$ cat config.mk
export PLATFORM = ihp-sg13g2
export DESIGN_NAME = pwm_bank
export DESIGN_NICKNAME = d
export VERILOG_FILES = /design/src/rtl/pwm_bank_pkg.sv /design/src/rtl/pwm_channel.sv /design/src/rtl/pwm_bank.sv
export SDC_FILE = /design/constraint.sdc
export NUM_CORES = 1
export LEC_CHECK = 0
export ABC_AREA = 1
export BUFFER_PORTS_ARGS = -buffer_cell sg13g2_buf_2
export CORE_MARGIN = 20
export CORE_UTILIZATION = 30
export CTS_CLUSTER_SIZE = 8
export DETAILED_ROUTE_END_ITERATION = 10
export GPL_ROUTABILITY_DRIVEN = 0
export SYNTH_ARGS = -nofsm -noshare
export SYNTH_HDL_FRONTEND = slang
export SYNTH_SLANG_ARGS = --single-unit
export TNS_END_PERCENT = 20
$ cat constraint.sdc
create_clock -name clk -period 1.3 [get_ports clk]
set_input_delay 0.39 -clock clk [delete_from_list [all_inputs] [get_ports clk]]
set_output_delay 0.39 -clock clk [all_outputs]
set_load 0.005 [all_outputs]
$ cat src/rtl/pwm_bank_pkg.sv
// Shared CSR widths, CTRL register layout and period decode for the PWM bank.
package pwm_bank_pkg;

  localparam int unsigned CSR_AW       = 5;
  localparam int unsigned CSR_DW       = 8;
  localparam int unsigned CNT_W        = 8;
  localparam int unsigned PWM_CTRL_EN  = 7;
  localparam int unsigned PWM_CTRL_INV = 6;
  localparam int unsigned MODE_MSB     = 1;
  localparam int unsigned MODE_LSB     = 0;

  typedef enum logic [1:0] {
    MODE_P256 = 2'd0,
    MODE_P128 = 2'd1,
    MODE_P64  = 2'd2,
    MODE_P32  = 2'd3
  } pwm_mode_e;

  typedef struct packed {
    logic      en;
    logic      inv;
    logic [3:0] rsvd;
    pwm_mode_e mode;
  } pwm_ctrl_t;

  // Last count value of a period (P-1) for each mode.
  function automatic logic [CNT_W-1:0] period_last(input pwm_mode_e mode);
    case (mode)
      MODE_P256: return CNT_W'(255);
      MODE_P128: return CNT_W'(127);
      MODE_P64:  return CNT_W'(63);
      default:   return CNT_W'(31);
    endcase
  endfunction

  // Reserved CTRL bits are dropped on write so they always read back as zero.
  function automatic pwm_ctrl_t ctrl_from_wdata(input logic [CSR_DW-1:0] d);
    pwm_ctrl_t c;
    c.en   = d[PWM_CTRL_EN];
    c.inv  = d[PWM_CTRL_INV];
    c.rsvd = 4'b0000;
    c.mode = pwm_mode_e'(d[MODE_MSB:MODE_LSB]);
    return c;
  endfunction

endpackage

$ cat src/rtl/pwm_channel.sv
// One PWM channel: CTRL, duty shadow/active pair, period counter and registered output.
module pwm_channel
  import pwm_bank_pkg::*;
(
  input  logic              clk,
  input  logic              rst_n,
  input  logic              pwm_ce,
  input  logic              ctrl_we,
  input  logic              duty_we,
  input  logic [CSR_DW-1:0] wdata,
  output logic [CSR_DW-1:0] ctrl_rd,
  output logic [CSR_DW-1:0] duty_rd,
  output logic              pwm_out,
  output logic              pwm_en
);

  pwm_ctrl_t        ctrl_q, ctrl_d;
  logic [CNT_W-1:0] shadow_q, shadow_d;
  logic [CNT_W-1:0] active_q, active_d;
  logic [CNT_W-1:0] cnt_q, cnt_d;
  logic             pwm_out_q, pwm_out_d;

  always_ff @(posedge clk or negedge rst_n) begin
    if (!rst_n) begin
      ctrl_q    <= '0;
      shadow_q  <= '0;
      active_q  <= '0;
      cnt_q     <= '0;
      pwm_out_q <= 1'b0;
    end else begin
      ctrl_q    <= ctrl_d;
      shadow_q  <= shadow_d;
      active_q  <= active_d;
      cnt_q     <= cnt_d;
      pwm_out_q <= pwm_out_d;
    end
  end

  always_comb begin
    ctrl_d   = ctrl_q;
    shadow_d = shadow_q;
    active_d = active_q;
    cnt_d    = cnt_q;

    // Active duty only moves at the wrap, so a period never sees a mid-cycle change.
    if (ctrl_q.en) begin
      if (pwm_ce) begin
        if (cnt_q >= period_last(ctrl_q.mode)) begin
          cnt_d    = '0;
          active_d = shadow_q;
        end else begin
          cnt_d = cnt_q + CNT_W'(1);
        end
      end
    end else begin
      cnt_d = '0;
    end

    if (duty_we) begin
      shadow_d = wdata;
      if (!ctrl_q.en) begin
        active_d = wdata;
      end
    end

    // Disable clears the counter; enable restarts a full-length period from the shadow.
    if (ctrl_we) begin
      ctrl_d = ctrl_from_wdata(wdata);
      if (!ctrl_d.en || !ctrl_q.en) begin
        cnt_d = '0;
      end
      if (ctrl_d.en && !ctrl_q.en) begin
        active_d = shadow_q;
      end
    end

    pwm_out_d = ctrl_q.en && ((cnt_q < active_q) ^ ctrl_q.inv);
  end

  assign ctrl_rd = ctrl_q;
  assign duty_rd = shadow_q;
  assign pwm_out = pwm_out_q;
  assign pwm_en  = ctrl_q.en;

endmodule

$ cat src/rtl/pwm_bank.sv
// NUM_CH-channel PWM controller on the CSR bus: address decode, write strobes and read mux.
module pwm_bank
  import pwm_bank_pkg::*;
#(
  parameter logic [CSR_AW-1:0] BASE_ADDR = 5'h0c,
  parameter int unsigned       NUM_CH    = 2
) (
  input  logic              clk,
  input  logic              rst_n,
  input  logic              pwm_ce,
  input  logic [CSR_AW-1:0] csr_a,
  input  logic [CSR_DW-1:0] csr_di,
  input  logic              csr_we,
  output logic [CSR_DW-1:0] csr_do,
  output logic [NUM_CH-1:0] pwm_out,
  output logic [NUM_CH-1:0] pwm_en
);

  // One extra bit so BASE_ADDR + 2*NUM_CH cannot overflow at the top of the map.
  localparam int unsigned OFF_W = CSR_AW + 1;

  logic [OFF_W-1:0]  offset_c;
  logic              in_win_c;
  logic [NUM_CH-1:0] ctrl_sel_c;
  logic [NUM_CH-1:0] duty_sel_c;
  logic [CSR_DW-1:0] ctrl_rd [NUM_CH];
  logic [CSR_DW-1:0] duty_rd [NUM_CH];

  assign offset_c = OFF_W'(csr_a) - OFF_W'(BASE_ADDR);
  assign in_win_c = (csr_a >= BASE_ADDR) && (offset_c < OFF_W'(2 * NUM_CH));

  for (genvar k = 0; k < NUM_CH; k++) begin : g_ch
    assign ctrl_sel_c[k] = in_win_c && (offset_c == OFF_W'(2 * k));
    assign duty_sel_c[k] = in_win_c && (offset_c == OFF_W'(2 * k + 1));

    pwm_channel u_ch (
      .clk     (clk),
      .rst_n   (rst_n),
      .pwm_ce  (pwm_ce),
      .ctrl_we (csr_we && ctrl_sel_c[k]),
      .duty_we (csr_we && duty_sel_c[k]),
      .wdata   (csr_di),
      .ctrl_rd (ctrl_rd[k]),
      .duty_rd (duty_rd[k]),
      .pwm_out (pwm_out[k]),
      .pwm_en  (pwm_en[k])
    );
  end

  // Read data is zero outside the window so it can be OR-combined with other slaves.
  always_comb begin
    csr_do = '0;
    for (int unsigned k = 0; k < NUM_CH; k++) begin
      if (ctrl_sel_c[k]) begin
        csr_do = ctrl_rd[k];
      end
      if (duty_sel_c[k]) begin
        csr_do = duty_rd[k];
      end
    end
  end

endmodule

======== After elaboration in Yosys (flattened, before gate mapping) ========
Index checks and enable logic that the tools add are counted.
storage, ports and cells
  output and inout port bits .............. 12
  register bits ........................... 58
  logic and storage cells ................. 87
  bits of input ports ..................... 17
operators by class
  eq/ne operators ......................... 7
  bitwise operators ....................... 2
  magnitude comparators ................... 6
  add/sub/neg operators ................... 3
  reductions and logical operators ........ 21
  mux-type cells .......................... 34
operators by type and width
  cell                   number
  $mux W8                32
  $pmux W8 S3            2
  $add A8 B1 Y8 const B  2
  $ge A8 B8 Y1           2
  $lt A8 B8 Y1           2
  $logic_and A1 B1 Y1    13
  $eq A6 B2 Y1 const B   2
  $eq A6 B1 Y1 const B   1
  $logic_not A6 Y1       1
  $lt A6 B3 Y1 const B   1
  $sub A5 B4 Y6 const B  1
  $ge A5 B4 Y1 const B   1
  $eq A2 B1 Y1 const B   2
  $eq A2 B2 Y1 const B   2
  $logic_not A2 Y1       2
  $logic_not A1 Y1       3
  $logic_or A1 B1 Y1     2
  $xor A1 B1 Y1          2

======== Logic depth before layout (Yosys ltp) ========
Gate-level depths: netlist of run 1.
  word-level depth ........................ 12
  gate-level depth with buffers ........... 11
  depth with buffers taken out ............ 11

======== Cells and area by module ========
From an unflattened synthesis of run 1, not the netlist that was laid out.
unflattened totals
  cell total of the unflattened synthesis .. 504
  area, all modules ....................... 6523.6 um2
modules (own cells, without submodules)
  module       seq. area each (um2)  times used  cells an instance  area each (um2)
  pwm_channel  1420.7                2           215                2931.6
  pwm_bank     0.0                   1           74                 660.4

======== Worst setup path before layout of run 1 ========
Ideal clock, no wire load.
  path kind ............................... input-to-reg
  start point ............................. input csr_a[4]
  end point ............................... register g_ch[0].u_ch.active_q[6]
  data arrival time ....................... 1.282 ns
  buffers on the path ..................... 1
  stages .................................. 9
  setup time .............................. 0.122 ns
  data required time ...................... 1.178 ns
  path slack .............................. -0.104 ns
  cell sequence ........................... nand3b_1 nor3_2 inv_4 nor3_2 buf_8 nor2_1 a21oi_2 nor2_1 a21oi_1
between the ends
  word-level cells in the longest chain between the ends .. 8
  elaborated cells between the ends (all ways) .. 13
  classes of those cells .................. add/sub (1); order compare (2); eq/ne (1); mux (3); reduce/logical (6)
ends and longest elaborated chain
  item                          line               RTL
  start: declaration            pwm_bank.sv:11     input logic [CSR_AW-1:0] csr_a,
  $sub A5 B4 Y6                 pwm_bank.sv:29     assign offset_c = OFF_W'(csr_a) - OFF_W'(BASE_ADDR);
  $lt A6 B3 Y1                  pwm_bank.sv:30     assign in_win_c = (csr_a >= BASE_ADDR) && (offset_c < OFF_W'(2 * NUM_CH));
  $logic_and A1 B1 Y1           pwm_bank.sv:30
  $logic_and A1 B1 Y1           pwm_bank.sv:34     assign duty_sel_c[k] = in_win_c && (offset_c == OFF_W'(2 * k + 1));
  $logic_and A1 B1 Y1           pwm_bank.sv:41     .duty_we (csr_we && duty_sel_c[k]),
  $mux W8                       pwm_channel.sv:59  if (duty_we) begin
  $mux W8                       pwm_channel.sv:72  if (ctrl_d.en && !ctrl_q.en) begin
  $mux W8 *                     pwm_channel.sv:67  if (ctrl_we) begin
  net g_ch[0].u_ch.active_d[6]  pwm_channel.sv:19  logic [CNT_W-1:0] active_q, active_d;
  end signal: assignment        pwm_channel.sv:33  active_q <= active_d;
  end: declaration              pwm_channel.sv:19
Mark *: on every way through the listed nets, which the timed path passes. The rest lies on a longest branch.
A chain may end at the register's enable or synchronous reset.

======== Worst setup path after layout of run 1 ========
  start point ............................. input csr_a[4]
  end point ............................... output csr_do[3]
between the ends
  word-level cells in the longest chain between the ends .. 7
  elaborated cells between the ends (all ways) .. 13
  classes of those cells .................. add/sub (1); order compare (2); eq/ne (3); mux (3); reduce/logical (4)
ends and longest elaborated chain
  item                 line            RTL
  $sub A5 B4 Y6        pwm_bank.sv:29
  $lt A6 B3 Y1         pwm_bank.sv:30
  $logic_and A1 B1 Y1  pwm_bank.sv:30
  $logic_and A1 B1 Y1  pwm_bank.sv:34
  $mux W8              pwm_bank.sv:57  if (duty_sel_c[k]) begin
  $mux W8              pwm_bank.sv:54  if (ctrl_sel_c[k]) begin
  $mux W8 *            pwm_bank.sv:57
  end: declaration     pwm_bank.sv:14  output logic [CSR_DW-1:0] csr_do,
Every way passes the cells marked *; elsewhere a longest branch is shown, timed or not.

==> flow_metrics.env, run 1 <==
export IMPL_clock_tree_buffer_depth=2
export IMPL_yosys_area_top_type="dfrbpq_1"
export IMPL_hold_class="in2reg"
export IMPL_yosys_top_cells_area="dfrbpq_1 49%, nand2_1 12%, nor2_1 7.9%"
export IMPL_final_setup_tns_ps=-1650
export IMPL_regArea_mm2=0.00285
export IMPL_nets=540
export IMPL_initial_core_util=0.307
export IMPL_syn_area_mm2=0.00578
export IMPL_path_buf_inv=5
export IMPL_cp_common_cell="nand2_2"
export IMPL_critical_path_max_stage_delay_ps=120
export IMPL_vias=2994
export IMPL_syn_instance_count=420
export IMPL_slew_headroom=0.881
export IMPL_place_area_mm2=0.00650
export IMPL_drive_above_1_share=0.214
export IMPL_diodes=0
export IMPL_crit_family="buffers and inverters"
export IMPL_firstDrtPassIters=4
export IMPL_worst_path_max_fanout=8
export IMPL_ys_seq_elements=58
export IMPL_clkLatencyLatePin_ps=330
export IMPL_fin_util=0.377
export IMPL_power_leakage_nw=766
export IMPL_rows=36
export IMPL_die_y_um=179
export IMPL_clk_pin_slew_ps=30
export IMPL_route_detailed_drc=0
export IMPL_dp_hpwl_mm=9.20
export IMPL_dp_cells=498
export IMPL_grt_max_degree=17
export IMPL_pre_cts_slack_ps=-283
export IMPL_htree_levels=4
export IMPL_io_buffers=28
export IMPL_vias_per_cell=5.68
export IMPL_synth_top_area_frac=0.492
export IMPL_max_cap_viol_count=0
export IMPL_worstPathRequired_ps=910
export IMPL_synthTopCellsByCount="92 x nand2_1, 63 x nor2_1, 58 x dfrbpq_1"
export IMPL_synth_cell_type_count=26
export IMPL_boundaryPins=29
export IMPL_synth_net_count=437
export IMPL_cts_inserted_buffers=17
export IMPL_synthFlopType="dfrbpq_1"
export IMPL_total_power_mw=5.32
export IMPL_drt_initial_drc_count=111
export IMPL_outcome="complete, but fails checks"
export IMPL_synth_most_common_cell="nand2_1"
export IMPL_grt_overflow=0
export IMPL_path_class="in2out"
export IMPL_synth_warnings=1
export IMPL_ctsRootBufferMaster="buf_4"
export IMPL_grt_pass1_vias=3146
export IMPL_finalClockSkew_ps=4.20
export IMPL_tightestPinTransition_ps=299
export IMPL_dieWidth_um=179
export IMPL_drtAntennaViolNets=0
export IMPL_hold_violations=0
export IMPL_drt_wl_total_mm=11.8
export IMPL_worstSetupStartpointType="primary input"
export IMPL_clock_fmax_mhz=658
export IMPL_fanout_violations=1
export IMPL_multi_input_area_mm2=0.00257
export IMPL_vdd_drop_max_uv=8040
export IMPL_grt_pass1_wl_mm=18.9
export IMPL_final_area_mm2=0.00710
export IMPL_grt_antenna_before_repair=0
export IMPL_rsz0062_at_grt="yes"
export IMPL_cpMaxStageDelayCell="buf_2"
export IMPL_setup_viol=12
export IMPL_cts_num_sinks=58
export IMPL_min_period_ps=1520
export IMPL_tapCellCount=0
export IMPL_avgSynthCellArea_um2=13.8
export IMPL_whs_ps=242
export IMPL_ctsHoldBuffers=0
export IMPL_power_density_mw_per_mm2=749
export IMPL_synthToLayoutAreaGrowth_pct=22.9
export IMPL_ys_seq_area_frac=0.492
export IMPL_fin_cells=527
export IMPL_grt_util_all_layers=0.0528
export IMPL_die_area_mm2=0.0320
export IMPL_path_cells="buf_16, nand3b_1, buf_4, nor2b_2, nand2_2, inv_2, buf_8, nand2_2, o21ai_1, buf_2"
export IMPL_core_area_mm2=0.0188
export IMPL_worstSetupEndpointType="output port"
export IMPL_fin_crit_sh=1.17
export IMPL_maxSlewViolCount=0
export IMPL_cts_tree="done"
export IMPL_filler_cell_count=1231
export IMPL_arrival_ps=1130
export IMPL_violations="fanout limit, setup timing"
export IMPL_worst_slack_ps=-219
export IMPL_wl_per_cell_um=22.4
## registers in the layout (all words and copies together), names as in the netlist
name and count:
g_ch.u_ch.active_q 16, g_ch.u_ch.cnt_q 16, g_ch.u_ch.ctrl_rd 6, g_ch.u_ch.duty_rd 16, g_ch.u_ch.pwm_en 2, g_ch.u_ch.pwm_out 2
## layout make-up
type / count / area share
Clock buffer: 17 / 0.0552
Sequential cell: 58 / 0.402
Inverter: 58 / 0.0475
Timing Repair Buffer: 95 / 0.128
Multi-Input combinational cell: 293 / 0.363
Clock inverter: 6 / 0.00460
## cells in the final DEF, fill, tap and decap left out, drive strengths merged
master    n
nor2     68
nand2b    4
nand3    21
nand2    96
buf     112
o21ai    17
nand4     5
or2       1
a21oi    42
inv      64
nor2b     1
a22oi    10
nand3b    1
a221oi    1
dfrbpq   58
xor2      1
nor3     19
and2      1
xnor2     5
## layer usage
| layer | up-vias | global-route usage | wire length, um |
|---|---|---|---|
| Metal2 | 1343 | 0.127 | 6060 |
| Metal3 | 39 | 0.0882 | 5540 |
| Metal4 | 0 | 0 | 231 |
| Metal5 | - | 0 | 0 |
| Metal1 | 1612 | - | - |
## power breakdown
group | internal (mW) | switching [mW]
Sequential | 2.90 | 0.226
Combinational | 0.308 | 0.403
Clock | 0.939 | 0.534
## worst min-delay path, delay by kind of cell
| family | cells | cell delay [ps] |
|---|---|---|
| buffers and inverters | 1 | 60 |
| AND/OR/NAND/NOR | 1 | 40 |
| AO/OA/AOI/OAI | 1 | 40 |
## kinds of logic after synthesis
kind of cell / after synthesis / share of synthesized area
simple gates: 217 / 0.302
xor+xnor: 6 / 0.0151
compound gates: 70 / 0.115
buf+inv: 69 / 0.0766
flops: 58 / 0.492
## path summary, 6_finish.rpt
kind | start | end | slack [ps] | depth (start not counted)
worst min-delay path | csr_di[2] | g_ch[0].u_ch.duty_rd[2] | 240 | 3
min in group asynchronous | rst_n | g_ch[0].u_ch.cnt_q[6] | 330 | 1
max in group asynchronous | rst_n | g_ch[1].u_ch.ctrl_rd[1] | 670 | 2
worst min register to register | g_ch[0].u_ch.active_q[1] | g_ch[0].u_ch.active_q[1] | 310 | 2
worst max-delay path | csr_a[4] | csr_do[3] | -220 | 10
worst max register to register | g_ch[0].u_ch.cnt_q[1] | g_ch[0].u_ch.active_q[6] | 100 | 10
## repair_timing
item	CTS	global route
pin swaps	7	7
setup endpoints to repair	14	37
gates resized for setup	8	23
setup buffers	5	1
Note: power is estimated with default switching activity, not from simulation.
==> run 2: changes to the inputs <==
--- a/config.mk
+++ b/config.mk
@@ -5,7 +5,6 @@
 export SDC_FILE = /design/constraint.sdc
 export NUM_CORES = 1
 export LEC_CHECK = 0
-export ABC_AREA = 1
 export BUFFER_PORTS_ARGS = -buffer_cell sg13g2_buf_2
 export CORE_MARGIN = 20
 export CORE_UTILIZATION = 30
@@ -15,4 +14,4 @@
 export SYNTH_ARGS = -nofsm -noshare
 export SYNTH_HDL_FRONTEND = slang
 export SYNTH_SLANG_ARGS = --single-unit
-export TNS_END_PERCENT = 20
+export TNS_END_PERCENT = 5
==> run 2 against run 1 <==
The run still ends with fanout limit, setup timing unresolved. Critical path depth shrank 6. Sequential power rose by 1%. First-iteration DRC count up 22%. Register-to-register slack got worse by 40 ps. Critical path type is now reg2out.
==> flow_metrics.env, run 2 <==
export IMPL_outcome="complete, but fails checks"
export IMPL_violations="fanout limit, setup timing"
export IMPL_vias=2936
export IMPL_setup_viol=1
export IMPL_htree_levels=4
export IMPL_metal3_length_mm=5.71
export IMPL_clk_pin_slew_ps=30
export IMPL_rsz0062_at_grt="yes"
export IMPL_ys_seq_elements=58
export IMPL_io_buffers=28
export IMPL_rows=37
export IMPL_drt_metal2_wl_mm=6.43
export IMPL_initial_core_util=0.308
export IMPL_ctsRootBufferMaster="buf_8"
export IMPL_critical_path_max_stage_delay_ps=200
export IMPL_hold_violations=0
export IMPL_path_class="reg2out"
export IMPL_max_cap_viol_count=0
export IMPL_wl_metal4_um=351
export IMPL_boundaryPins=29
export IMPL_synthToLayoutAreaGrowth_pct=27.1
export IMPL_clock_tree_buffer_depth=2
export IMPL_hold_class="reg2reg"
export IMPL_layout_commonest_cell="dfrbpq_1"
export IMPL_worstSetupEndpointType="output port"
export IMPL_route_detailed_drc=0
export IMPL_drt_wl_total_mm=12.5
export IMPL_synth_warnings=1
export IMPL_path_buf_inv=2
export IMPL_vdd_drop_max_uv=5660
export IMPL_grt_overflow=0
export IMPL_vias_per_cell=6.27
export IMPL_worstPathRequired_ps=910
export IMPL_tightestPinTransition_ps=240
export IMPL_dp_cells=443
export IMPL_die_y_um=183
export IMPL_clock_fmax_mhz=768
export IMPL_cts_inserted_buffers=17
export IMPL_final_setup_tns_ps=-2.16
export IMPL_ctsHoldBuffers=0
export IMPL_synth_net_count=385
export IMPL_drtAntennaViolNets=0
export IMPL_synthFlopType="dfrbpq_1"
export IMPL_avgSynthCellArea_um2=16.7
export IMPL_power_density_mw_per_mm2=855
export IMPL_syn_area_mm2=0.00615
export IMPL_grt_max_degree=17
export IMPL_pre_cts_slack_ps=-149
export IMPL_fin_crit_sh=1.00
export IMPL_drt_initial_drc_count=135
export IMPL_yosys_area_top_type="dfrbpq_1"
export IMPL_diodes=0
export IMPL_crit_family="multiplexers"
export IMPL_cpMaxStageDelayCell="mux4_1"
export IMPL_maxSlewViolCount=0
export IMPL_worstSetupStartpointType="flip-flop"
export IMPL_synthTopCellsByCount="58 x dfrbpq_1, 40 x nor2_1, 33 x mux2_1"
export IMPL_synth_top_area_frac=0.462
export IMPL_finalClockSkew_ps=5.54
export IMPL_dp_hpwl_mm=9.48
export IMPL_syn_instance_count=368
export IMPL_core_area_mm2=0.0199
export IMPL_slew_headroom=0.904
export IMPL_grt_util_all_layers=0.0509
export IMPL_worst_slack_ps=-2.16
export IMPL_cts_num_sinks=58
export IMPL_arrival_ps=910
export IMPL_fin_cells=468
export IMPL_dieWidth_um=183
export IMPL_fanout_violations=1
export IMPL_drive_above_1_share=0.194
export IMPL_grt_pass1_wl_mm=19.3
export IMPL_min_period_ps=1300
export IMPL_firstDrtPassIters=4
export IMPL_cts_tree="done"
export IMPL_ys_seq_area_frac=0.462
export IMPL_clkLatencyLatePin_ps=290
export IMPL_tapCellCount=0
export IMPL_die_area_mm2=0.0335
export IMPL_grt_antenna_before_repair=0
export IMPL_layout_common_cells="51 x dfrbpq_1, 42 x buf_1, 35 x nor2_1, 33 x mux2_1, 33 x inv_1"
export IMPL_filler_cell_count=1228
export IMPL_wl_per_cell_um=26.7
export IMPL_synth_cell_type_count=31
export IMPL_yosys_top_cells_area="dfrbpq_1 46%, mux2_1 9.7%, nor2_1 4.7%"
export IMPL_power_leakage_nw=814
export IMPL_grt_pass1_vias=2953
export IMPL_worst_path_max_fanout=2
export IMPL_path_cells="buf_8, mux4_1, and2_1, buf_2"
export IMPL_nets=481
export IMPL_synth_most_common_cell="dfrbpq_1"
run 2: cell types whose count changed after synthesis, sizes merged, moves of 7 or more:
cell | before | now
a21o | 0 | 14
and2 | 1 | 11
a21oi | 42 | 13
mux2 | 0 | 33
nor2b | 1 | 13
nand3 | 21 | 14
a221oi | 1 | 13
nand2 | 96 | 24
inv | 58 | 27
nor2 | 68 | 40
nand2b | 4 | 14
run 2: timing repair:
| action | 4_1_cts | 5_1_grt |
|---|---|---|
| gates cloned | 0 | 0 |
| pin swaps | 0 | 7 |
| resized for setup | 15 | 15 |
| setup endpoints to repair | 8 | 25 |
| hold endpoints to repair | 0 | 0 |
| setup buffers | 4 | 0 |
run 2: layout make-up:
type / count / area [um^2] / area share
Inverter: 27 / 147 / 0.0188
Timing Repair Buffer: 94 / 991 / 0.127
Multi-Input combinational cell: 266 / 3040 / 0.389
Clock inverter: 6 / 32.7 / 0.00418
Clock buffer: 17 / 749 / 0.0959
Sequential cell: 58 / 2850 / 0.365
run 2: per-layer routing:
layer,part of all wire,vias to the layer above,global-route usage
Metal1,-,1539,-
Metal3,0.46,60,0.0839
Metal4,0.028,0,0.000269
Metal2,0.51,1337,0.124
Metal5,0,-,0
run 2: cells by family (layout without fill, tap and decap cells):
family	after synthesis	count (layout)	share of synthesized area
XOR/XNOR	16	16	0.0378
flip-flops	58	58	0.462
AND/OR/NAND/NOR	150	150	0.215
multiplexers	37	37	0.122
buffers and inverters	44	144	0.0493
AO/OA/AOI/OAI	63	63	0.114
run 2: final timing paths:
| kind | end | slack (ps) | start | depth (start not counted) |
|---|---|---|---|---|
| hold / removal | g_ch[1].u_ch.active_q[0] | 300 | g_ch[1].u_ch.active_q[0] | 2 |
| hold reg to reg | g_ch[1].u_ch.active_q[0] | 300 | g_ch[1].u_ch.active_q[0] | 2 |
| setup reg to reg | g_ch[0].u_ch.active_q[5] | 60 | g_ch[0].u_ch.cnt_q[3] | 7 |
| setup / recovery | csr_do[1] | -2 | g_ch[1].u_ch.ctrl_rd[1] | 4 |
| max in group asynchronous | g_ch[1].u_ch.duty_rd[1] | 660 | rst_n | 3 |
| min in group asynchronous | g_ch[0].u_ch.active_q[5] | 340 | rst_n | 1 |
run 2: worst register-to-register path: stages (launching register included):
cell and delay, ps:
dfrbpq_1 180, and4_2 230, nand4_1 130, nand4_1 90
nand3_1 110, mux2_1 140, buf_4 100, mux2_1 130
run 2: report_power, final:
group	internal [mW]	switching, mW
clock	1.85	0.684
combinational	0.528	0.450
sequential	2.95	0.222
run 2: per-stage QoR:
stage          power [mW]  hold WS (ps)  utilization  instance area, um^2
6_report             6.69           301        0.392                 7810
5_1_grt              6.93           314        0.392                 7810
4_1_cts              6.70           301        0.387                 7720
3_5_place_dp         4.11           291        0.344                 6860
3_3_place_gp         4.07           291        0.344                 6860
2_1_floorplan        3.76           274            -                 6150
==> run 3: changes to the inputs <==
--- a/config.mk
+++ b/config.mk
@@ -8,6 +8,7 @@
 export BUFFER_PORTS_ARGS = -buffer_cell sg13g2_buf_2
 export CORE_MARGIN = 20
 export CORE_UTILIZATION = 30
+export CTS_BUF_LIST = sg13g2_buf_2 sg13g2_buf_4 sg13g2_buf_8
 export CTS_CLUSTER_SIZE = 8
 export DETAILED_ROUTE_END_ITERATION = 10
 export GPL_ROUTABILITY_DRIVEN = 0
==> run 3 against run 2 <==
The flow finishes with violations (fanout limit). Die area did not move. Design area fell by 4.6%. Critical path depth rose by 1. Core utilization fell by 1.8 points. Combinational power rose by 0.9%. Flip-flop and latch count did not move. Sequential power barely moved. Global-route usage barely moved. Largest cell class unchanged.
==> flow_metrics.env, run 3 (synthesized netlist as in run 2, its figures left out) <==
export IMPL_setup_viol=0
export IMPL_arrival_ps=900
export IMPL_io_buffers=28
export IMPL_place_area_mm2=0.00686
export IMPL_drtAntennaViolNets=0
export IMPL_timing_rr_end="g_ch[0].u_ch.active_q[2]"
export IMPL_min_path_cells=2
export IMPL_final_area_mm2=0.00746
export IMPL_grt_pass1_wl_mm=19.3
export IMPL_die_y_um=183
export IMPL_initial_core_util=0.308
export IMPL_worst_slack_ps=13.2
export IMPL_maxSlewViolCount=0
export IMPL_cts_tree="done"
export IMPL_outcome="complete, but fails checks"
export IMPL_clkLatencyLatePin_ps=230
export IMPL_power_leakage_nw=824
export IMPL_fin_cells=469
export IMPL_cts_num_sinks=58
export IMPL_fin_util=0.374
export IMPL_power_density_mw_per_mm2=757
export IMPL_cpMaxStageDelayCell="mux4_1"
export IMPL_drt_initial_drc_count=146
export IMPL_ctsRootBufferMaster="buf_8"
export IMPL_dieWidth_um=183
export IMPL_hold_class="reg2reg"
export IMPL_grt_util_all_layers=0.0511
export IMPL_crit_start="csr_a[1]"
export IMPL_pre_cts_slack_ps=-149
export IMPL_final_setup_tns_ps=0
export IMPL_worst_path_max_fanout=4
export IMPL_firstDrtPassIters=4
export IMPL_worstSetupStartpointType="primary input"
export IMPL_critical_path_max_stage_delay_ps=220
export IMPL_core_area_mm2=0.0199
export IMPL_grt_overflow=0
export IMPL_vias=2986
export IMPL_worstHoldEndpoint="g_ch[1].u_ch.active_q[0]"
export IMPL_grt_pass1_vias=2973
export IMPL_wl_metal4_um=564
export IMPL_hold_violations=0
export IMPL_route_detailed_drc=0
export IMPL_clock_fmax_mhz=777
export IMPL_finalClockSkew_ps=5.25
export IMPL_die_area_mm2=0.0335
export IMPL_htree_levels=4
export IMPL_path_cells="buf_8, buf_8, mux4_1, and2_1, buf_2"
export IMPL_whs_ps=301
export IMPL_diodes=0
export IMPL_ctsHoldBuffers=0
export IMPL_metal3_length_mm=5.72
export IMPL_synthToLayoutAreaGrowth_pct=21.3
export IMPL_hp_start="g_ch[1].u_ch.active_q[0]"
export IMPL_drt_wl_total_mm=12.4
export IMPL_violations="fanout limit"
export IMPL_grt_max_degree=17
export IMPL_fanout_violations=1
export IMPL_cts_inserted_buffers=17
export IMPL_dp_hpwl_mm=9.48
export IMPL_vdd_drop_max_uv=13200
export IMPL_tapCellCount=0
export IMPL_grt_antenna_before_repair=0
export IMPL_min_period_ps=1290
export IMPL_tightestPinTransition_ps=242
export IMPL_layout_common_cells="55 x dfrbpq_1, 39 x buf_1, 37 x buf_2, 35 x nor2_1"
export IMPL_worstSetupEndpointType="output port"
export IMPL_vias_per_cell=6.37
export IMPL_cp_common_cell="buf_8"
export IMPL_filler_cell_count=1263
export IMPL_worstReg2RegStart="g_ch[0].u_ch.cnt_q[2]"
export IMPL_wl_per_cell_um=26.4
export IMPL_dp_cells=443
export IMPL_drive_above_1_share=0.196
export IMPL_fin_crit_sh=0.990
export IMPL_drt_metal2_wl_mm=6.11
export IMPL_reg2reg_depth=7
export IMPL_clk_pin_slew_ps=30
export IMPL_nets=482
export IMPL_clock_tree_buffer_depth=2
export IMPL_rows=37
export IMPL_worstPathRequired_ps=910
export IMPL_max_cap_viol_count=0
export IMPL_rsz0062_at_grt="yes"
export IMPL_total_power_mw=5.65
export IMPL_layout_commonest_cell="dfrbpq_1"
export IMPL_path_class="in2out"
export IMPL_slew_headroom=0.903
export IMPL_boundaryPins=29
export IMPL_rrSetupSlack_ps=50
-- run 3: worst max path at each step --
| stage | endpoint | slack (ps) | depth (start not counted) |
|---|---|---|---|
| global placement | g_ch[1].u_ch.active_q[4] | -120 | 8 |
| global route | csr_do[5] | -20 | 7 |
| floorplan | g_ch[0].u_ch.active_q[2] | -170 | 6 |
| CTS | csr_do[3] | -8 | 7 |
| finish | csr_do[6] | 10 | 5 |
| detailed placement | g_ch[1].u_ch.active_q[4] | -150 | 8 |
-- run 3: power by group --
group | switching (mW) | total, mW | internal [mW]
sequential | 0.224 | 3.17 | 2.94
clock | 0.529 | 1.49 | 0.962
combinational | 0.454 | 0.988 | 0.535
total | 1.21 | 5.65 | 4.44
-- run 3: routing by layer --
| layer | share of wire | GRT usage | vias up |
|---|---|---|---|
| Metal4 | 0.046 | 0.000269 | 0 |
| Metal3 | 0.46 | 0.0850 | 87 |
| Metal2 | 0.49 | 0.124 | 1361 |
| Metal5 | 0 | 0 | - |
| Metal1 | - | - | 1538 |
-- run 3: cell type report --
cell class | count | area, um^2 | area share
clock buffer | 17 | 401 | 0.0538
clock inverter | 6 | 32.7 | 0.00438
multi-input combinational | 266 | 3050 | 0.409
sequential | 58 | 2850 | 0.382
inverter | 27 | 147 | 0.0197
timing repair buffer | 95 | 976 | 0.131
-- run 3: timing repair --
item / 4_1_cts / 5_1_grt
endpoints found under the hold margin: 0 / 0
gates resized for setup: 10 / 18
pin swaps: 0 / 14
endpoints found under the setup margin: 8 / 28
setup buffers: 4 / 0
gates cloned: 0 / 0
-- run 3: critical path, delay by kind of cell --
kind	cells	cell delay, ps
mux	1	220
buf+inv	3	210
simple gates	1	80
